The PDK used here is ASAP7 with modified .lib files: the timing, capacitance and power values were changed, while the .lef, .gds and wire RC files are unchanged. All results below are for the modified .lib, and differ from what the original PDK gives.

### src/rtl/uart_pkg.sv
// uart_pkg: shared definitions for the oversampling UART receiver.
//   state_t  - receiver frame state
//   DATA_W   - width of one received character
//   calc_div - clocks per oversampling tick, floor(clk/(baud*over)), never below 1
package uart_pkg;

  localparam int DATA_W = 8;

  typedef enum logic [2:0] {
    IDLE,
    START,
    DATA,
    PARITY,
    STOP,
    BREAK_WAIT
  } state_t;

  function automatic int calc_div(input int clk_freq, input int baud, input int over);
    int d;
    d = clk_freq / (baud * over);
    return (d < 1) ? 1 : d;
  endfunction

endpackage

### src/rtl/uart_rx_os_if.sv
// uart_rx_os_if: received-byte handshake between the UART receiver and its consumer.
//   data_out     - received byte (receiver -> consumer)
//   valid_rx     - data_out holds an unconsumed byte
//   parity_error - parity status of the byte in data_out
//   stop_error   - stop bit was sampled low for the byte in data_out
//   data_ready   - consumer accepts data_out while valid_rx is high (consumer -> receiver)
interface uart_rx_os_if;
  import uart_pkg::*;

  logic [DATA_W-1:0] data_out;
  logic              valid_rx;
  logic              parity_error;
  logic              stop_error;
  logic              data_ready;

  modport master (
    output data_out, valid_rx, parity_error, stop_error,
    input  data_ready
  );

  modport slave (
    input  data_out, valid_rx, parity_error, stop_error,
    output data_ready
  );

endinterface

### src/rtl/uart_os_tick.sv
// uart_os_tick: free-running divider producing the oversampling tick.
//   clk     - system clock
//   reset   - asynchronous active-low reset
//   os_tick - one clock high each time the counter wraps (every clock when DIV = 1)
module uart_os_tick #(
  parameter int DIV = 1
) (
  input  logic clk,
  input  logic reset,
  output logic os_tick
);

  localparam int            CW   = (DIV > 1) ? $clog2(DIV) : 1;
  localparam logic [CW-1:0] LAST = CW'(DIV - 1);

  logic [CW-1:0] cnt_q, cnt_d;

  always_comb begin
    os_tick = (cnt_q == LAST);
    cnt_d   = os_tick ? '0 : cnt_q + CW'(1);
  end

  always_ff @(posedge clk or negedge reset) begin
    if (!reset) cnt_q <= '0;
    else        cnt_q <= cnt_d;
  end

endmodule

### src/rtl/uart_rx_os.sv
// uart_rx_os: UART receiver with 16x-style oversampling and a one-deep output register.
// Frame: start, 8 data bits LSB first, optional parity, 1 stop bit.
//   clk     - system clock
//   reset   - asynchronous active-low reset
//   rxd     - asynchronous serial input, idle high
//   rx_if   - received byte handshake (data_out/valid_rx/flags out, data_ready in)
//   overrun - one-clock pulse when a completed frame is dropped
//   busy    - high from start-edge detection until the receiver is idle again
module uart_rx_os
  import uart_pkg::*;
#(
  parameter int CLK_FREQ   = 50000000,
  parameter int BAUD_RATE  = 9600,
  parameter int OVER       = 16,
  parameter int PARITY_EN  = 1,
  parameter int PARITY_ODD = 0
) (
  input  logic           clk,
  input  logic           reset,
  input  logic           rxd,
  uart_rx_os_if.master   rx_if,
  output logic           overrun,
  output logic           busy
);

  localparam int             DIV     = calc_div(CLK_FREQ, BAUD_RATE, OVER);
  localparam int             SCW     = $clog2(OVER);
  localparam logic [SCW-1:0] SC_HALF = SCW'(OVER / 2 - 1);
  localparam logic [SCW-1:0] SC_LAST = SCW'(OVER - 1);
  localparam logic           ODD_BIT = (PARITY_ODD != 0);

  logic os_tick;

  uart_os_tick #(.DIV(DIV)) u_tick (
    .clk     (clk),
    .reset   (reset),
    .os_tick (os_tick)
  );

  logic              rx_meta_q, rx_s_q;
  state_t            state_q, state_d;
  logic [SCW-1:0]    sc_q, sc_d;
  logic [2:0]        idx_q, idx_d;
  logic [DATA_W-1:0] shift_q, shift_d;
  logic              fperr_q, fperr_d;
  logic              stop_bit_q, stop_bit_d;
  logic              stop_done_q, stop_done_d;
  logic [DATA_W-1:0] data_q, data_d;
  logic              valid_q, valid_d;
  logic              perr_q, perr_d;
  logic              serr_q, serr_d;
  logic              overrun_q, overrun_d;
  logic              busy_q, busy_d;

  always_comb begin
    state_d     = state_q;
    sc_d        = sc_q;
    idx_d       = idx_q;
    shift_d     = shift_q;
    fperr_d     = fperr_q;
    stop_bit_d  = stop_bit_q;
    stop_done_d = 1'b0;
    busy_d      = busy_q;
    data_d      = data_q;
    valid_d     = valid_q;
    perr_d      = perr_q;
    serr_d      = serr_q;
    overrun_d   = 1'b0;

    case (state_q)
      IDLE: begin
        if (!rx_s_q) begin
          state_d = START;
          sc_d    = '0;
          shift_d = '0;
          fperr_d = 1'b0;
          busy_d  = 1'b1;
        end
      end
      START: begin
        if (os_tick) begin
          if (sc_q == SC_HALF) begin
            // Mid-start sample high means the low level was a glitch.
            if (rx_s_q) begin
              state_d = IDLE;
              busy_d  = 1'b0;
            end else begin
              sc_d    = '0;
              idx_d   = '0;
              state_d = DATA;
            end
          end else begin
            sc_d = sc_q + SCW'(1);
          end
        end
      end
      DATA: begin
        if (os_tick) begin
          if (sc_q == SC_LAST) begin
            sc_d           = '0;
            shift_d[idx_q] = rx_s_q;
            if (idx_q == 3'd7) state_d = (PARITY_EN != 0) ? PARITY : STOP;
            else               idx_d   = idx_q + 3'd1;
          end else begin
            sc_d = sc_q + SCW'(1);
          end
        end
      end
      PARITY: begin
        if (os_tick) begin
          if (sc_q == SC_LAST) begin
            sc_d    = '0;
            fperr_d = ((^shift_q) ^ rx_s_q) != ODD_BIT;
            state_d = STOP;
          end else begin
            sc_d = sc_q + SCW'(1);
          end
        end
      end
      STOP: begin
        // The clock after the stop sample is the commit clock; leave STOP then.
        if (stop_done_q) begin
          state_d = stop_bit_q ? IDLE : BREAK_WAIT;
          busy_d  = ~stop_bit_q;
        end else if (os_tick) begin
          if (sc_q == SC_LAST) begin
            sc_d        = '0;
            stop_bit_d  = rx_s_q;
            stop_done_d = 1'b1;
          end else begin
            sc_d = sc_q + SCW'(1);
          end
        end
      end
      BREAK_WAIT: begin
        // A held-low line yields a single frame; wait for it to go idle.
        if (rx_s_q) begin
          state_d = IDLE;
          busy_d  = 1'b0;
        end
      end
      default: begin
        state_d = IDLE;
        busy_d  = 1'b0;
      end
    endcase

    // A commit may replace a byte being consumed in the same clock.
    if (stop_done_q) begin
      if (!valid_q || rx_if.data_ready) begin
        data_d  = shift_q;
        perr_d  = (PARITY_EN != 0) ? fperr_q : 1'b0;
        serr_d  = ~stop_bit_q;
        valid_d = 1'b1;
      end else begin
        overrun_d = 1'b1;
      end
    end else if (valid_q && rx_if.data_ready) begin
      valid_d = 1'b0;
    end
  end

  always_ff @(posedge clk or negedge reset) begin
    if (!reset) begin
      rx_meta_q   <= 1'b1;
      rx_s_q      <= 1'b1;
      state_q     <= IDLE;
      sc_q        <= '0;
      idx_q       <= '0;
      shift_q     <= '0;
      fperr_q     <= 1'b0;
      stop_bit_q  <= 1'b1;
      stop_done_q <= 1'b0;
      data_q      <= '0;
      valid_q     <= 1'b0;
      perr_q      <= 1'b0;
      serr_q      <= 1'b0;
      overrun_q   <= 1'b0;
      busy_q      <= 1'b0;
    end else begin
      rx_meta_q   <= rxd;
      rx_s_q      <= rx_meta_q;
      state_q     <= state_d;
      sc_q        <= sc_d;
      idx_q       <= idx_d;
      shift_q     <= shift_d;
      fperr_q     <= fperr_d;
      stop_bit_q  <= stop_bit_d;
      stop_done_q <= stop_done_d;
      data_q      <= data_d;
      valid_q     <= valid_d;
      perr_q      <= perr_d;
      serr_q      <= serr_d;
      overrun_q   <= overrun_d;
      busy_q      <= busy_d;
    end
  end

  assign rx_if.data_out     = data_q;
  assign rx_if.valid_rx     = valid_q;
  assign rx_if.parity_error = perr_q;
  assign rx_if.stop_error   = serr_q;
  assign overrun            = overrun_q;
  assign busy               = busy_q;

endmodule

### src/flat_wrapper.sv
// flat-port wrapper written by rule: the top's interface ports become plain ports
module uart_rx_os_flat import uart_pkg::*;
#(
  parameter int CLK_FREQ   = 50000000,
  parameter int BAUD_RATE  = 9600,
  parameter int OVER       = 16,
  parameter int PARITY_EN  = 1,
  parameter int PARITY_ODD = 0
)
  (clk, reset, rxd, overrun, busy, rx_if_data_out, rx_if_valid_rx, rx_if_parity_error, rx_if_stop_error, rx_if_data_ready);
  uart_rx_os_if rx_if_i ();
  input  logic clk;
  input  logic reset;
  input  logic rxd;
  output logic overrun;
  output logic busy;
  output wire logic [$bits(rx_if_i.data_out)-1:0] rx_if_data_out;
  output wire logic [$bits(rx_if_i.valid_rx)-1:0] rx_if_valid_rx;
  output wire logic [$bits(rx_if_i.parity_error)-1:0] rx_if_parity_error;
  output wire logic [$bits(rx_if_i.stop_error)-1:0] rx_if_stop_error;
  input wire logic [$bits(rx_if_i.data_ready)-1:0] rx_if_data_ready;
  assign rx_if_data_out = rx_if_i.data_out;
  assign rx_if_valid_rx = rx_if_i.valid_rx;
  assign rx_if_parity_error = rx_if_i.parity_error;
  assign rx_if_stop_error = rx_if_i.stop_error;
  assign rx_if_i.data_ready = rx_if_data_ready;
  uart_rx_os #(.CLK_FREQ(CLK_FREQ), .BAUD_RATE(BAUD_RATE), .OVER(OVER), .PARITY_EN(PARITY_EN), .PARITY_ODD(PARITY_ODD)) u_core (.clk(clk), .reset(reset), .rxd(rxd), .rx_if(rx_if_i), .overrun(overrun), .busy(busy));
endmodule
### config.mk
export PLATFORM = asap7
export DESIGN_NAME = uart_rx_os_flat
export DESIGN_NICKNAME = d
export VERILOG_FILES = /design/src/rtl/uart_pkg.sv /design/src/rtl/uart_rx_os_if.sv /design/src/rtl/uart_os_tick.sv /design/src/rtl/uart_rx_os.sv /design/src/flat_wrapper.sv
export SDC_FILE = /design/constraint.sdc
export NUM_CORES = 1
export LEC_CHECK = 0
export BUFFER_PORTS_ARGS = -buffer_cell BUFx2_ASAP7_75t_R
export CAP_MARGIN = 20
export CORE_MARGIN = 1
export CORE_UTILIZATION = 50
export CORNER = WC
export CTS_BUF_LIST = BUFx8_ASAP7_75t_R
export DETAILED_ROUTE_END_ITERATION = 12
export HOLD_SLACK_MARGIN = 15.0
export PLACE_DENSITY = 0.74
export SYNTH_ARGS = -nofsm -noshare
export SYNTH_HDL_FRONTEND = slang
export SYNTH_SLANG_ARGS = --single-unit
export TNS_END_PERCENT = 5
export WC_NLDM_LIB_FILES = /design/modified/asap7sc7p5t_AO_RVT_SS_nldm_211120.lib /design/modified/asap7sc7p5t_INVBUF_RVT_SS_nldm_220122.lib /design/modified/asap7sc7p5t_OA_RVT_SS_nldm_211120.lib /design/modified/asap7sc7p5t_SIMPLE_RVT_SS_nldm_211120.lib /design/modified/asap7sc7p5t_SEQ_RVT_SS_nldm_220123.lib
### constraint.sdc
# times in ps, capacitances in fF
create_clock -name clk -period 1720 [get_ports clk]
set_input_delay 86 -clock clk [delete_from_list [all_inputs] [get_ports clk]]
set_output_delay 86 -clock clk [all_outputs]
set_load 0.5 [all_outputs]
### asap7_excerpts/config.mk
# Some lines of asap7/config.mk
# The design's config.mk overrides what is set with ?=.
export DONT_USE_CELLS          = *x1p*_ASAP7* *xp*_ASAP7*
export DONT_USE_CELLS          += SDF* ICG*
export PLACE_DENSITY ?= 0.60
export MIN_ROUTING_LAYER       ?= M2
export MIN_CLK_ROUTING_LAYER   ?= M4
export MAX_ROUTING_LAYER       ?= M7
### asap7_excerpts/tech.lef
# Some lines of asap7/lef/asap7_tech_1x_201209.lef
LAYER M2
  TYPE ROUTING ;
  DIRECTION HORIZONTAL ;
  WIDTH 0.018 ;
  PITCH 0.045 0.036 ;
END M2
LAYER M3
  TYPE ROUTING ;
  DIRECTION VERTICAL ;
  PITCH 0.036 ;
  WIDTH 0.018 ;
END M3
LAYER M4
  TYPE ROUTING ;
  DIRECTION HORIZONTAL ;
  PITCH 0.048 ;
  WIDTH 0.024 ;
END M4
LAYER M5
  TYPE ROUTING ;
  DIRECTION VERTICAL ;
  PITCH 0.048 ;
  WIDTH 0.024 ;
END M5
LAYER M6
  TYPE ROUTING ;
  DIRECTION HORIZONTAL ;
  PITCH 0.064 ;
  WIDTH 0.032 ;
END M6
LAYER M7
  TYPE ROUTING ;
  DIRECTION VERTICAL ;
  PITCH 0.064 ;
  WIDTH 0.032 ;
  TYPE ROUTING ;
  DIRECTION VERTICAL ;
END M7
# Some lines of asap7/lef/asap7sc7p5t_28_R_1x_220121a.lef
SITE asap7sc7p5t
  CLASS CORE ;
  SIZE 0.054 BY 0.270 ;
END asap7sc7p5t
### asap7_excerpts/setRC.tcl
# Some lines of asap7/setRC.tcl
# Resistance in kohm and capacitance in fF, per um of wire. Final timing uses extracted values instead.
set_layer_rc -layer M2 -resistance 4.62311E-02 -capacitance 1.84542E-01
set_layer_rc -layer M3 -resistance 3.63251E-02 -capacitance 1.53955E-01
set_layer_rc -layer M4 -resistance 2.03083E-02 -capacitance 1.89434E-01
set_layer_rc -layer M5 -resistance 1.93005E-02 -capacitance 1.71593E-01
set_layer_rc -layer M6 -resistance 1.18619E-02 -capacitance 1.76146E-01
set_layer_rc -layer M7 -resistance 1.25311E-02 -capacitance 1.47030E-01
set_wire_rc -signal -resistance 3.23151E-02 -capacitance 1.73323E-01
set_wire_rc -clock -resistance 5.13971E-02 -capacitance 1.44549E-01
### asap7_excerpts/modified/cells.lib
/* modified .lib: these are not the original PDK's values */
/* An excerpt, not the whole library; the values are the modified ones that the flow read. It holds,
   for a selection of cell families, the type with the most instances after synthesis of the first
   run. Some cells of the worst setup path after synthesis of the first run are included. Delay
   tables are given for some arcs of that path, cut to the rows and columns near its slews and
   loads. Of an arc's conditions, only those that set its delay on the path are kept. The other
   tables are samples, cut to their first index points. All files have the units and conditions of
   the first. Everything else is left out. */
/* /design/modified/asap7sc7p5t_AO_RVT_SS_nldm_211120.lib (modified) */
library (asap7sc7p5t_AO_RVT_SS_nldm_211120) {
  delay_model : table_lookup;
  capacitive_load_unit (1,ff);
  leakage_power_unit : "1pW";
  time_unit : "1ps";
  voltage_unit : "1V";
  input_threshold_pct_fall : 50;
  input_threshold_pct_rise : 50;
  nom_voltage : 0.63;
  output_threshold_pct_fall : 50;
  output_threshold_pct_rise : 50;
  slew_lower_threshold_pct_fall : 10;
  slew_lower_threshold_pct_rise : 10;
  slew_upper_threshold_pct_fall : 90;
  slew_upper_threshold_pct_rise : 90;
  lu_table_template (delay_template_7x7_x1) {
    variable_1 : input_net_transition;
    variable_2 : total_output_net_capacitance;
  }
  cell (AO21x1_ASAP7_75t_R) {
    area : 0.08748;
    leakage_power () {
      value : 1005.21;
    }
    pin (Y) {
      direction : output;
      function : "(A1 * A2) + (B)";
      timing () {
        related_pin : "A1";
        timing_sense : positive_unate;
        timing_type : combinational;
        cell_rise (delay_template_7x7_x1) {
          index_1 ("5, 10");
          index_2 ("0.72, 1.44");
          values ( \
            "35.0785, 42.5429", \
            "36.8736, 44.3424" \
          );
        }
      }
    }
    pin (A1) {
      direction : input;
      capacitance : 0.45791;
    }
    pin (A2) {
      direction : input;
      capacitance : 0.470144;
    }
    pin (B) {
      direction : input;
      capacitance : 0.470935;
    }
  }
}
/* /design/modified/asap7sc7p5t_INVBUF_RVT_SS_nldm_220122.lib (modified) */
library (asap7sc7p5t_INVBUF_RVT_SS_nldm_211120) {
  lu_table_template (delay_template_7x7_x1) {
    variable_1 : input_net_transition;
    variable_2 : total_output_net_capacitance;
  }
  cell (BUFx2_ASAP7_75t_R) {
    area : 0.0729;
    leakage_power () {
      value : 1244.69;
    }
    pin (Y) {
      direction : output;
      function : "A";
      timing () {
        related_pin : "A";
        timing_sense : positive_unate;
        timing_type : combinational;
        cell_rise (delay_template_7x7_x1) {
          index_1 ("5, 10, 20");
          index_2 ("1.44, 2.88");
          values ( \
            "37.3429, 45.4483", \
            "40.2454, 48.3872", \
            "45.7424, 53.8107" \
          );
        }
      }
    }
    pin (A) {
      direction : input;
      capacitance : 0.410265;
    }
  }
  cell (INVx1_ASAP7_75t_R) {
    area : 0.04374;
    leakage_power () {
      value : 735.444;
    }
    pin (Y) {
      direction : output;
      function : "!A";
    }
    pin (A) {
      direction : input;
      capacitance : 0.497739;
    }
  }
  cell (INVx2_ASAP7_75t_R) {
    area : 0.05832;
    pin (Y) {
      direction : output;
      function : "!A";
      timing () {
        related_pin : "A";
        timing_sense : negative_unate;
        timing_type : combinational;
        cell_fall (delay_template_7x7_x1) {
          index_1 ("40, 80, 160, 320");
          index_2 ("1.44, 2.88");
          values ( \
            "16.7456, 22.3759", \
            "22.6053, 30.6063", \
            "30.4202, 41.4422", \
            "40.7328, 56.3583" \
          );
        }
      }
    }
    pin (A) {
      direction : input;
      capacitance : 0.95405;
    }
  }
}
/* /design/modified/asap7sc7p5t_OA_RVT_SS_nldm_211120.lib (modified) */
library (asap7sc7p5t_OA_RVT_SS_nldm_211120) {
  lu_table_template (delay_template_7x7_x1) {
    variable_1 : input_net_transition;
    variable_2 : total_output_net_capacitance;
  }
  cell (OA21x2_ASAP7_75t_R) {
    area : 0.10206;
    leakage_power () {
      value : 1422.54;
    }
    pin (Y) {
      direction : output;
      function : "(A1 * B) + (A2 * B)";
    }
    pin (A1) {
      direction : input;
      capacitance : 0.456574;
    }
    pin (A2) {
      direction : input;
      capacitance : 0.483202;
    }
    pin (B) {
      direction : input;
      capacitance : 0.473131;
    }
  }
  cell (OAI22x1_ASAP7_75t_R) {
    area : 0.1458;
    pin (Y) {
      direction : output;
      function : "(!A1 * !A2) + (!B1 * !B2)";
      timing () {
        related_pin : "A2";
        timing_sense : negative_unate;
        timing_type : combinational;
        when : "(!A1 * B1 * !B2)";
        cell_rise (delay_template_7x7_x1) {
          index_1 ("40, 80");
          index_2 ("0.72, 1.44, 2.88");
          values ( \
            "46.4693, 57.28, 75.2954", \
            "59.3219, 73.4808, 96.5649" \
          );
        }
      }
    }
    pin (A1) {
      direction : input;
      capacitance : 0.877872;
    }
    pin (A2) {
      direction : input;
      capacitance : 1.00106;
    }
    pin (B1) {
      direction : input;
      capacitance : 0.801155;
    }
    pin (B2) {
      direction : input;
      capacitance : 0.924238;
    }
  }
}
/* /design/modified/asap7sc7p5t_SIMPLE_RVT_SS_nldm_211120.lib (modified) */
library (asap7sc7p5t_SIMPLE_RVT_SS_nldm_211120) {
  lu_table_template (delay_template_7x7_x1) {
    variable_1 : input_net_transition;
    variable_2 : total_output_net_capacitance;
  }
  power_lut_template (power_template_7x7_x1) {
    variable_1 : input_transition_time;
    variable_2 : total_output_net_capacitance;
  }
  cell (AND3x1_ASAP7_75t_R) {
    area : 0.08748;
    leakage_power () {
      value : 1507.8;
    }
    pin (Y) {
      direction : output;
      function : "(A * B * C)";
      timing () {
        related_pin : "A";
        timing_sense : positive_unate;
        timing_type : combinational;
        cell_rise (delay_template_7x7_x1) {
          index_1 ("5, 10");
          index_2 ("0.72, 1.44, 2.88");
          values ( \
            "36.8938, 43.6053, 55.2488", \
            "38.2864, 44.9584, 56.6352" \
          );
        }
      }
      internal_power () {
        related_pin : "C";
        rise_power (power_template_7x7_x1) {
          index_1 ("5, 10");
          index_2 ("0.72, 1.44");
          values ( \
            "0.0710785, 0.0737198", \
            "0.0693822, 0.0719648" \
          );
        }
      }
    }
    pin (A) {
      direction : input;
      capacitance : 0.510261;
    }
    pin (B) {
      direction : input;
      capacitance : 0.475354;
    }
    pin (C) {
      direction : input;
      capacitance : 0.474619;
    }
  }
  cell (NAND2x1_ASAP7_75t_R) {
    area : 0.08748;
    leakage_power () {
      value : 754.726;
    }
    pin (Y) {
      direction : output;
      function : "(!A) + (!B)";
      timing () {
        related_pin : "A";
        timing_sense : negative_unate;
        timing_type : combinational;
        cell_rise (delay_template_7x7_x1) {
          index_1 ("5, 10, 20");
          index_2 ("0.72, 1.44");
          values ( \
            "21.8895, 28.8303", \
            "24.2939, 31.2943", \
            "29.4672, 36.4252" \
          );
        }
      }
      internal_power () {
        related_pin : "B";
        rise_power (power_template_7x7_x1) {
          index_1 ("5, 10");
          index_2 ("0.72, 1.44, 2.88");
          values ( \
            "0.170317, 0.175645, 0.17952", \
            "0.163323, 0.169993, 0.174613" \
          );
        }
      }
    }
    pin (A) {
      direction : input;
      capacitance : 0.860156;
    }
    pin (B) {
      direction : input;
      capacitance : 0.859733;
    }
  }
  cell (NOR2x1_ASAP7_75t_R) {
    area : 0.08748;
    leakage_power () {
      value : 1244.33;
    }
    pin (Y) {
      direction : output;
      function : "(!A * !B)";
      timing () {
        related_pin : "A";
        timing_sense : negative_unate;
        timing_type : combinational;
        cell_rise (delay_template_7x7_x1) {
          index_1 ("5, 10");
          index_2 ("0.72, 1.44");
          values ( \
            "23.8454, 31.7971", \
            "26.6363, 34.647" \
          );
        }
      }
    }
    pin (A) {
      direction : input;
      capacitance : 0.930803;
    }
    pin (B) {
      direction : input;
      capacitance : 0.946097;
    }
  }
  cell (OR3x1_ASAP7_75t_R) {
    area : 0.08748;
    leakage_power () {
      value : 769.114;
    }
    pin (Y) {
      direction : output;
      function : "(A) + (B) + (C)";
    }
    pin (A) {
      direction : input;
      capacitance : 0.499753;
    }
    pin (B) {
      direction : input;
      capacitance : 0.464922;
    }
    pin (C) {
      direction : input;
      capacitance : 0.465396;
    }
  }
  cell (OR4x1_ASAP7_75t_R) {
    area : 0.10206;
    pin (Y) {
      direction : output;
      function : "(A) + (B) + (C) + (D)";
      timing () {
        related_pin : "C";
        timing_sense : positive_unate;
        timing_type : combinational;
        cell_fall (delay_template_7x7_x1) {
          index_1 ("40, 80");
          index_2 ("0.72, 1.44, 2.88");
          values ( \
            "95.1014, 104.743, 120.213", \
            "104.903, 114.704, 130.261" \
          );
        }
      }
    }
    pin (A) {
      direction : input;
      capacitance : 0.504129;
    }
    pin (B) {
      direction : input;
      capacitance : 0.463991;
    }
    pin (C) {
      direction : input;
      capacitance : 0.460326;
    }
    pin (D) {
      direction : input;
      capacitance : 0.477701;
    }
  }
  cell (OR4x2_ASAP7_75t_R) {
    area : 0.11664;
    pin (Y) {
      direction : output;
      function : "(A) + (B) + (C) + (D)";
      timing () {
        related_pin : "C";
        timing_sense : positive_unate;
        timing_type : combinational;
        cell_fall (delay_template_7x7_x1) {
          index_1 ("40, 80");
          index_2 ("2.88, 5.76");
          values ( \
            "127.277, 144.802", \
            "137.765, 155.173" \
          );
        }
      }
    }
    pin (A) {
      direction : input;
      capacitance : 0.502689;
    }
    pin (B) {
      direction : input;
      capacitance : 0.462069;
    }
    pin (C) {
      direction : input;
      capacitance : 0.45991;
    }
    pin (D) {
      direction : input;
      capacitance : 0.476189;
    }
  }
  cell (TIEHIx1_ASAP7_75t_R) {
    area : 0.04374;
    leakage_power () {
      value : 0.778679;
    }
    pin (H) {
      direction : output;
      function : "1";
    }
  }
  cell (XNOR2x2_ASAP7_75t_R) {
    area : 0.16038;
    leakage_power () {
      value : 2394.37;
    }
    pin (Y) {
      direction : output;
      function : "(A * B) + (!A * !B)";
      timing () {
        related_pin : "A";
        timing_sense : positive_unate;
        timing_type : combinational;
        when : "B";
        cell_rise (delay_template_7x7_x1) {
          index_1 ("5, 10");
          index_2 ("1.44, 2.88, 5.76");
          values ( \
            "36.4153, 43.1357, 54.7475", \
            "37.9265, 44.6494, 56.2622" \
          );
        }
      }
    }
    pin (A) {
      direction : input;
      capacitance : 0.811972;
    }
    pin (B) {
      direction : input;
      capacitance : 0.772912;
    }
  }
}
/* /design/modified/asap7sc7p5t_SEQ_RVT_SS_nldm_220123.lib (modified) */
library (asap7sc7p5t_SEQ_RVT_SS_nldm_220123) {
  lu_table_template (delay_template_7x7) {
    variable_1 : input_net_transition;
    variable_2 : total_output_net_capacitance;
  }
  power_lut_template (passive_power_template_7x1) {
    variable_1 : input_transition_time;
  }
  cell (DFFASRHQNx1_ASAP7_75t_R) {
    area : 0.37908;
    leakage_power () {
      value : 2883.16;
    }
    pin (QN) {
      direction : output;
      function : "IQN";
      timing () {
        related_pin : "CLK";
        timing_sense : non_unate;
        timing_type : rising_edge;
        cell_rise (delay_template_7x7) {
          index_1 ("5, 10, 20");
          index_2 ("2.88, 5.76");
          values ( \
            "161.061, 198.103", \
            "164.136, 201.177", \
            "170.324, 207.366" \
          );
        }
      }
    }
    pin (CLK) {
      direction : input;
      capacitance : 0.499079;
      internal_power () {
        when : "(!D * !RESETN * !SETN * !QN)";
        rise_power (passive_power_template_7x1) {
          index_1 ("5, 10");
          values ( \
            "0.239863, 0.238086" \
          );
        }
      }
    }
    pin (D) {
      direction : input;
      capacitance : 0.606983;
    }
    pin (RESETN) {
      direction : input;
      capacitance : 0.809629;
    }
    pin (SETN) {
      direction : input;
      capacitance : 1.18037;
    }
    ff (IQN,IQNN) {
      clear : "!SETN";
      clocked_on : "CLK";
      next_state : "!D";
      preset : "!RESETN";
    }
  }
}
(results with the modified .lib)
Cells and area after synthesis of the first run, for the excerpt's cell types
Cells by type: DFFASRHQNx1 (number 45, area of all instances 17.059 um^2); INVx1 (number 30, area of all instances 1.312 um^2); NAND2x1 (number 21, area of all instances 1.837 um^2); AND3x1 (number 19, area of all instances 1.662 um^2); OA21x2 (number 13, area of all instances 1.327 um^2); AO21x1 (number 12, area of all instances 1.050 um^2); OAI22x1 (number 11, area of all instances 1.604 um^2); OR3x1 (number 10, area of all instances 0.875 um^2); BUFx2 (number 10, area of all instances 0.729 um^2); XNOR2x2 (number 9, area of all instances 1.443 um^2); NOR2x1 (number 6, area of all instances 0.525 um^2); OR4x1 (number 4, area of all instances 0.408 um^2); INVx2 (number 2, area of all instances 0.117 um^2); OR4x2 (number 1, area of all instances 0.117 um^2); TIEHIx1 (number 1, area of all instances 0.044 um^2); other types (17) (number 68, area of all instances 7.888 um^2); total (number 262, area of all instances 37.995 um^2).

Cell delays on the worst setup path before layout of the first run
No wires, ideal clock.

Path kind: reg2reg. Clock arrival at the launching flip-flop: 0.0 ps.

Arc by arc: DFFASRHQNx1 (arc CLK to QN, edges rise to rise, input slew 0.0 ps, fanout 6, load capacitance 3.75 fF, arc delay 169.2 ps, output arrival 169.2 ps); INVx2 (arc A to Y, edges rise to fall, input slew 122.6 ps, fanout 2, load capacitance 1.28 fF, arc delay 25.7 ps, output arrival 194.9 ps); OR3x1 (arc B to Y, edges fall to fall, input slew 29.7 ps, fanout 3, load capacitance 2.11 fF, arc delay 87.9 ps, output arrival 282.8 ps); OR4x1 (arc C to Y, edges fall to fall, input slew 52.3 ps, fanout 3, load capacitance 1.37 fF, arc delay 106.9 ps, output arrival 389.6 ps); OR4x2 (arc C to Y, edges fall to fall, input slew 46.5 ps, fanout 4, load capacitance 3.80 fF, arc delay 134.6 ps, output arrival 524.2 ps); OAI22x1 (arc A2 to Y, edges fall to rise, input slew 62.4 ps, fanout 1, load capacitance 0.61 fF, arc delay 51.7 ps, output arrival 575.9 ps).

Data arrival time: 575.9 ps. Data required time: 1639.4 ps. Slack: 1063.5 ps.

(results with the modified .lib)
==> flow_metrics.env, run 1 <==
export IMPL_outcome="finished, final reports clean"
export IMPL_synth_async_reset_ratio_pct=100
export IMPL_clock_sinks=45
export IMPL_cp_end_kind="register"
export IMPL_grt_pass1_wl_um=1000
export IMPL_numCtsBuffers=5
export IMPL_viasPerCell=6.43
export IMPL_worstSetupStartpointType="register"
export IMPL_fin_skew_ps=5.43
export IMPL_fin_tns_setup_ps=0
export IMPL_io_buffers=16
export IMPL_p_comb_share_pct=7.9
export IMPL_die_area_um2=115
export IMPL_area_growth_synth_to_final_pct=13.9
export IMPL_cp_max_fo=13
export IMPL_yosysUniqueCellTypes=32
export IMPL_synth_top_cells_by_count="DFFASRHQNx1, INVx1, NAND2x1, AND3x1, OA21x2"
export IMPL_crit_type="register to register"
export IMPL_ctsResizeCount=0
export IMPL_final_antenna_net_count=0
export IMPL_swShare_pct=27.9
export IMPL_die_w_um=10.7
export IMPL_synth_most_common_cell="DFFASRHQNx1"
export IMPL_cts_tree="done"
export IMPL_final_nets=325
export IMPL_syn_inst=262
export IMPL_tightest_slew_ps=249
export IMPL_dr_wl_m4_um=55
export IMPL_via_count=2469
export IMPL_ys_ff_latch=45
export IMPL_rows=31
export IMPL_drive_above_1_share_pct=26.1
export IMPL_track_usage_pct=6.90
export IMPL_dpl_hpwl_um=447
export IMPL_fin_cells=384
export IMPL_avgSynthCellArea_um2=0.145
export IMPL_grt_start_max_net_pins=27
export IMPL_grt_ovfl_total=0
export IMPL_grt_setup_unrepaired="false"
export IMPL_wirelength_um=600
export IMPL_path_clk_slew_ps=39
export IMPL_start_util_pct=52.5
export IMPL_synth_top_area_share_pct=44.9
export IMPL_min_delay_path_class="input port to register"
export IMPL_required_ps=1766
export IMPL_drc_errors=0
export IMPL_fillers=377
export IMPL_ir_worst_vdd_mv=0.287
export IMPL_core_um2=72.3
export IMPL_placed_cell_area_um2=41.7
export IMPL_min_period_ps=770
export IMPL_whs_ps=41.2
export IMPL_root_buffer="BUFx8"
export IMPL_dieHeight_um=10.7
export IMPL_clock_latency_ps=109
export IMPL_max_slew_margin_pct=22.1
export IMPL_crit_arrival_ps=816
export IMPL_grt_pass1_vias=2187
export IMPL_dr_first_iter_drc_count=46
export IMPL_wl_m2_um=229
export IMPL_power_total_uw=36.5
export IMPL_pwr_share_clk_pct=43.2
export IMPL_yosys_area_top_type="DFFASRHQNx1"
export IMPL_ys_top_cells_by_area="DFFASRHQNx1, NAND2x1, AND3x1"
export IMPL_syn_area_um2=38.0
export IMPL_switchingPower_uw=10.2
export IMPL_design_area_um2=43.3
export IMPL_ys_seq_area_share_pct=44.9
export IMPL_drv_cap=0
export IMPL_gp_congestion=0.570
export IMPL_m3_wirelength_um=301
export IMPL_pwr_share_seq_pct=48.9
export IMPL_finalHoldViolCount=0
export IMPL_h_tree_depth=2
export IMPL_dp_cells=369
export IMPL_max_freq_mhz=1300
export IMPL_power_density_mw_per_mm2=844
export IMPL_p_leak_uw=0.329
export IMPL_synth_flop_cell="DFFASRHQNx1"
export IMPL_io_pins=17
export IMPL_wl_per_cell_um=1.56
export IMPL_rrSetupSlack_ps=950
export IMPL_fin_crit_sh_pct=44.7
export IMPL_first_pass_iters=2
export IMPL_setup_viol=0
export IMPL_maxSlewViolCount=0
export IMPL_antenna_cells=0
export IMPL_p_int_uw=26.0
export IMPL_yosys_warnings=1
export IMPL_ctsLongestPathBuffers=2
-- registers in the layout, indices dropped and copies added (netlist names) --
signal and flops:
u_core.fperr_q 1, u_core.overrun 1, u_core.busy 1, u_core.rx_if.data_out 8, u_core.rx_if.valid_rx 1, u_core.rx_if.stop_error 1
u_core.idx_q 3, u_core.shift_q 8, u_core.u_tick.cnt_q 9, u_core.rx_if.parity_error 1, u_core.stop_bit_q 1, u_core.rx_s_q 1
u_core.rx_meta_q 1, u_core.stop_done_q 1, u_core.state_q 3, u_core.sc_q 4
-- stage by stage --
step           utilization, %  setup WS (ps)
6_report                 59.8            950
5_1_grt                  59.8            928
4_1_cts                  59.8            957
3_5_place_dp             57.6            961
3_3_place_gp             57.6            978
2_1_floorplan               -           1064
-- worst max-delay path, cell delays in order (launching register included) --
cell and delay [ps]:
DFFASRHQNx1 255, INVx1 88, NAND2x1 36, AO21x1 106
OA211x2 172, OAI22x1 49
-- cells in the final DEF (no fill, tap or decap), drive strengths merged, types with 10 or more instances in the layout --
cell type  count
OR3           10
AND2          10
OA21          13
INV           35
AO21          12
TIEHI         45
OAI21         11
DFFASRHQN     45
AND3          20
BUF           31
NAND2         21
OAI22         11
-- logic make-up (layout without fill, tap and decap cells) --
logic type | after synthesis | count (layout) | synth area share, %
AOI/OAI and AO/OA | 64 | 64 | 19.7
xor gates and xnor gates | 13 | 13 | 5.49
buffers and inverters | 50 | 66 | 7.67
other | 1 | 45 | 0.115
and+or+nand+nor | 89 | 89 | 22.1
DFF | 45 | 45 | 44.9
-- final timing paths --
| path | start | endpoint | depth (start not counted) |
|---|---|---|---|
| setup / recovery | u_core.state_q[1] | u_core.shift_q[0] | 5 |
| hold / removal | rx_if_data_ready | u_core.rx_if.valid_rx | 3 |
| setup reg to reg | u_core.state_q[1] | u_core.shift_q[0] | 5 |
| hold reg to reg | u_core.rx_meta_q | u_core.rx_s_q | 1 |
| max in group asynchronous | reset | u_core.stop_bit_q | 5 |
| min in group asynchronous | reset | u_core.rx_meta_q | 4 |
-- per-layer routing --
layer  vias up  share of wire, %  global-route usage [%]
M2        1360                38                    15.7
M7           -                 0                       0
M4          12               9.2                    2.13
M6           0                 0                       0
M1         964                 -                       -
M5           0               2.2                    2.10
M3         133                50                    13.8
-- cell type report --
class / instances / area [um2] / share of cell area, %
clock inverters: 3 / 0.190 / 0.438
flip-flops and latches: 45 / 17.1 / 39.4
clock buffers: 5 / 0.875 / 2.02
repair buffers: 26 / 1.95 / 4.52
inverters: 32 / 1.43 / 3.30
multi-input cells: 166 / 18.0 / 41.6
tie cells: 45 / 1.97 / 4.55
well taps: 62 / 1.81 / 4.18
-- power groups by stage --
stage               sequential (uW)  clock [uW]  combinational [uW]
floorplan                      18.3           0                1.78
detailed placement             18.4           0                2.69
global route                   17.8        16.8                3.09
global placement               18.4           0                2.67
finish                         17.8        15.8                2.89
CTS                            17.8        16.0                2.89
-- timing repair --
action,in CTS,in global routing
hold endpoints to repair,21,0
setup buffers,0,0
hold buffers,7,0
Power figures use the tool's default switching activity.
==> run 2: changes to the inputs <==
==> constraint.sdc (replaced) <==
# times in ps, capacitances in fF
create_clock -name clk -period 730 [get_ports clk]
set_input_delay 36.5 -clock clk [delete_from_list [all_inputs] [get_ports clk]]
set_output_delay 36.5 -clock clk [all_outputs]
set_load 0.5 [all_outputs]
(results with the modified .lib)
==> flow_metrics.env, run 2 (synthesized netlist as in run 1, its figures left out) <==
export IMPL_design_area_um2=45.1
export IMPL_drc_errors=0
export IMPL_finalHoldViolCount=0
export IMPL_grt_pass1_vias=2307
export IMPL_core_um2=72.3
export IMPL_dr_first_iter_drc_count=58
export IMPL_grt_pass1_wl_um=1030
export IMPL_area_growth_synth_to_final_pct=18.6
export IMPL_fin_skew_ps=6.63
export IMPL_rows=31
export IMPL_final_cell_mix="DFFASRHQNx1, TIEHIx1, INVx1, BUFx2, NAND2x1"
export IMPL_final_nets=342
export IMPL_ir_worst_vdd_mv=0.953
export IMPL_wl_per_cell_um=1.52
export IMPL_fin_crit_sh_pct=93.4
export IMPL_maxSlewViolCount=0
export IMPL_clock_sinks=45
export IMPL_wirelength_um=610
export IMPL_crit_arrival_ps=726
export IMPL_antenna_cells=0
export IMPL_grt_setup_unrepaired="false"
export IMPL_path_clk_slew_ps=44
export IMPL_fillers=400
export IMPL_viasPerCell=6.41
export IMPL_min_delay_path_class="input port to async pin"
export IMPL_largest_reg_flops=9
export IMPL_ctsLongestPathBuffers=2
export IMPL_cts_tree="done"
export IMPL_min_period_ps=682
export IMPL_final_antenna_net_count=0
export IMPL_tightest_slew_ps=178
export IMPL_via_count=2571
export IMPL_ctsResizeCount=0
export IMPL_h_tree_depth=2
export IMPL_track_usage_pct=6.96
export IMPL_gp_congestion=0.537
export IMPL_cp_max_fo=4
export IMPL_dpl_hpwl_um=470
export IMPL_cp_end_kind="register"
export IMPL_outcome="finished, final reports clean"
export IMPL_dieHeight_um=10.7
export IMPL_crit_type="register to register"
export IMPL_io_pins=17
export IMPL_max_slew_margin_pct=44.3
export IMPL_grt_start_max_net_pins=20
export IMPL_grt_ovfl_total=0
export IMPL_top_register="u_core.u_tick.cnt_q"
export IMPL_setup_viol=0
export IMPL_worstSetupStartpointType="register"
export IMPL_fin_tns_setup_ps=0
export IMPL_numCtsBuffers=5
export IMPL_required_ps=775
export IMPL_die_area_um2=115
export IMPL_first_pass_iters=2
export IMPL_start_util_pct=52.5
export IMPL_drive_above_1_share_pct=30.4
export IMPL_p_leak_uw=0.360
export IMPL_max_freq_mhz=1470
export IMPL_clock_latency_ps=110
export IMPL_root_buffer="BUFx8"
export IMPL_drv_cap=0
export IMPL_power_density_mw_per_mm2=1970
export IMPL_io_buffers=16
export IMPL_die_w_um=10.7
export IMPL_placed_cell_area_um2=43.1
run 2: worst paths after layout:
check                                       start  slack, ps  depth (start not counted)                    end
max                        u_core.u_tick.cnt_q[7]         48                          5      u_core.shift_q[1]
min                                         reset         26                          4      u_core.shift_q[4]
max reg2reg                u_core.u_tick.cnt_q[7]         48                          5      u_core.shift_q[1]
min reg2reg                      u_core.rx_meta_q        112                          1          u_core.rx_s_q
max in group asynchronous                   reset        571                          4      u_core.stop_bit_q
min in group clk                 rx_if_data_ready         26                          4  u_core.rx_if.valid_rx
run 2: layer usage:
metal,track usage [%],wire [um],vias up,part of all wire [%]
M3,13.4,294,130,48
M6,0,0,0,0
M2,17.1,236,1434,39
M4,2.06,68,9,11
M5,1.50,10,0,1.6
M7,0,0,-,0
M1,-,-,998,-
run 2: area by class of cell:
cell class / instances / area, um2 / area share, %
tie: 45 / 1.97 / 4.37
timing repair buffer: 43 / 3.43 / 7.60
inverter: 32 / 1.43 / 3.17
clock buffer: 5 / 0.875 / 1.94
tap: 62 / 1.81 / 4.01
multi-input combinational: 166 / 18.0 / 39.9
clock inverter: 3 / 0.525 / 1.16
sequential: 45 / 17.1 / 37.9
run 2: per-stage QoR:
step | power, uW | hold slack [ps] | util (%) | setup WS (ps) | std cells
global route | 91.5 | 29.2 | 62.3 | 34.2 | 401
CTS | 89.4 | 25.5 | 62.3 | 56.7 | 401
global placement | 49.4 | 42.4 | 59.6 | 67.1 | 385
floorplan | 46.9 | -34.6 | - | 73.5 | 306
finish | 88.8 | 25.6 | 62.3 | 48.4 | 401
detailed placement | 49.4 | 42.5 | 59.6 | 63.9 | 385
run 2: worst max-delay path, cell delays in order (launching register included):
cell	delay, ps
DFFASRHQNx1	173
AND4x1	76
NAND3x1	44
OR4x1	122
OR4x2	142
OAI22x1	58
run 2: power breakdown:
group | leakage [uW] | internal (uW) | total (uW) | switching, uW
clock network | 0.0163 | 18.3 | 40.2 | 21.9
registers | 0.0682 | 41.5 | 41.8 | 0.281
logic | 0.275 | 2.39 | 6.78 | 4.12
run 2: what timing repair did:
action	4_1_cts	5_1_grt
setup buffers	0	0
hold buffers	8	0
hold endpoints to repair	16	0
setup endpoints to repair	0	0
==> run 3: changes to the inputs <==
--- a/config.mk
+++ b/config.mk
@@ -13,6 +13,7 @@
 export CTS_BUF_LIST = BUFx8_ASAP7_75t_R
 export DETAILED_ROUTE_END_ITERATION = 12
 export HOLD_SLACK_MARGIN = 15.0
+export MAX_ROUTING_LAYER = M5
 export PLACE_DENSITY = 0.74
 export SYNTH_ARGS = -nofsm -noshare
 export SYNTH_HDL_FRONTEND = slang
(results with the modified .lib)
==> flow_metrics.env, run 3 (synthesized netlist as in run 1, its figures left out) <==
export IMPL_slowest_stage="DFFASRHQNx1"
export IMPL_wirelength_um=603
export IMPL_required_ps=795
export IMPL_outcome="finished, final reports clean"
export IMPL_design_area_um2=45.0
export IMPL_timing_rr_start="u_core.state_q[2]"
export IMPL_viasPerCell=6.20
export IMPL_cp_cell_sequence="BUFx3 > AOI221x1 > NOR2x1 > NAND3x1 > AO21x1"
export IMPL_min_delay_path_class="input port to async pin"
export IMPL_rr_endpoint="u_core.state_q[0]"
export IMPL_power_density_mw_per_mm2=1940
export IMPL_dp_slack_ps=63.1
export IMPL_finalHoldViolCount=0
export IMPL_clock_latency_ps=110
export IMPL_fin_crit_sh_pct=93.2
export IMPL_grt_setup_unrepaired="false"
export IMPL_rrSetupSlack_ps=49
export IMPL_grt_pass1_wl_um=1030
export IMPL_max_slew_margin_pct=44.0
export IMPL_dp_cells=385
export IMPL_fillers=385
export IMPL_die_w_um=10.7
export IMPL_tightest_slew_ps=179
export IMPL_cpPeakStageDelay_ps=221
export IMPL_first_pass_iters=4
export IMPL_reg2regPathDepth=5
export IMPL_p_leak_uw=0.358
export IMPL_top_layer="M5"
export IMPL_fin_cells=401
export IMPL_dieHeight_um=10.7
export IMPL_final_antenna_net_count=0
export IMPL_grt_pass1_vias=2248
export IMPL_worstSetupStartpointType="register"
export IMPL_cts_tree="done"
export IMPL_final_cell_mix="DFFASRHQNx1, TIEHIx1, INVx1, BUFx2, NAND2x1"
export IMPL_rows=31
export IMPL_max_freq_mhz=1470
export IMPL_ctsLongestPathBuffers=2
export IMPL_cts_setup_buffers=0
export IMPL_track_usage_pct=9.12
export IMPL_cts_hold_fix_buffers=8
export IMPL_root_buffer="BUFx8"
export IMPL_via_count=2488
export IMPL_crit_type="register to register"
export IMPL_cp_max_fo=12
export IMPL_wl_m2_um=250
export IMPL_core_um2=72.3
export IMPL_min_period_ps=681
export IMPL_drive_above_1_share_pct=30.1
export IMPL_m3_wirelength_um=290
export IMPL_io_pins=17
export IMPL_path_clk_slew_ps=42
export IMPL_power_total_uw=87.3
export IMPL_dr_first_iter_drc_count=46
export IMPL_wl_per_cell_um=1.50
export IMPL_numCtsBuffers=5
export IMPL_ctsResizeCount=0
export IMPL_fin_skew_ps=6.40
export IMPL_top_register="u_core.u_tick.cnt_q"
export IMPL_maxSlewViolCount=0
export IMPL_setup_viol=0
export IMPL_area_growth_synth_to_final_pct=18.4
export IMPL_drc_errors=0
export IMPL_ir_worst_vdd_mv=0.751
export IMPL_crit_arrival_ps=745
export IMPL_die_area_um2=115
export IMPL_h_tree_depth=2
export IMPL_io_buffers=16
export IMPL_dpl_hpwl_um=470
export IMPL_setup_slack_ps=49.5
export IMPL_cp_end_kind="register"
export IMPL_fin_tns_setup_ps=0
export IMPL_antenna_cells=0
export IMPL_largest_reg_flops=9
export IMPL_placed_cell_area_um2=43.1
export IMPL_start_util_pct=52.5
export IMPL_gp_congestion=0.587
export IMPL_grt_start_max_net_pins=20
export IMPL_grt_ovfl_total=0
export IMPL_dr_wl_m4_um=48
export IMPL_drv_cap=0
export IMPL_final_nets=342
export IMPL_clock_sinks=45
-- run 3: where the power goes --
| group | total (uW) | switching (uW) | internal, uW | leakage (uW) |
|---|---|---|---|---|
| logic | 6.78 | 4.12 | 2.39 | 0.275 |
| clock network | 38.7 | 20.9 | 17.8 | 0.0147 |
| registers | 41.8 | 0.281 | 41.5 | 0.0682 |
-- run 3: cell type report --
class / count / area (um2) / share of cell area [%]
Sequential cell: 45 / 17.1 / 37.9
Inverter: 32 / 1.43 / 3.18
Timing Repair Buffer: 43 / 3.43 / 7.62
Tie cell: 45 / 1.97 / 4.37
Clock buffer: 5 / 0.875 / 1.94
Tap cell: 62 / 1.81 / 4.02
Multi-Input combinational cell: 166 / 18.0 / 40.0
Clock inverter: 3 / 0.452 / 1.00
-- run 3: worst max-delay path: cells and delay by family, from the launching register on --
| kind | cells | cell delay (ps) |
|---|---|---|
| flip-flops | 1 | 221 |
| AND/OR/NAND/NOR | 2 | 177 |
| AO/OA/AOI/OAI | 2 | 121 |
| buffers and inverters | 1 | 115 |
-- run 3: worst max path at each step --
| stage | to | depth (start not counted) | from |
|---|---|---|---|
| global route | u_core.shift_q[1] | 5 | u_core.u_tick.cnt_q[3] |
| CTS | u_core.shift_q[2] | 4 | u_core.sc_q[0] |
| global placement | u_core.shift_q[0] | 5 | u_core.state_q[2] |
| finish | u_core.state_q[0] | 5 | u_core.state_q[2] |
| floorplan | u_core.shift_q[1] | 5 | u_core.u_tick.cnt_q[4] |
| detailed placement | u_core.state_q[0] | 5 | u_core.state_q[2] |
-- run 3: per-layer routing --
layer  global-route usage [%]  up-vias
M7                          -        -
M6                          -        0
M5                       1.99        0
M4                       1.88       15
M3                       13.3       97
M2                       17.1     1378
M1                          -      998
-- run 3: per-stage QoR --
stage | hold WS [ps] | utilization [%]
global placement | 42.4 | 59.6
global route | 29.6 | 62.2
detailed placement | 43.2 | 59.6
finish | 24.9 | 62.2
CTS | 28.4 | 62.2
floorplan | -34.6 | -
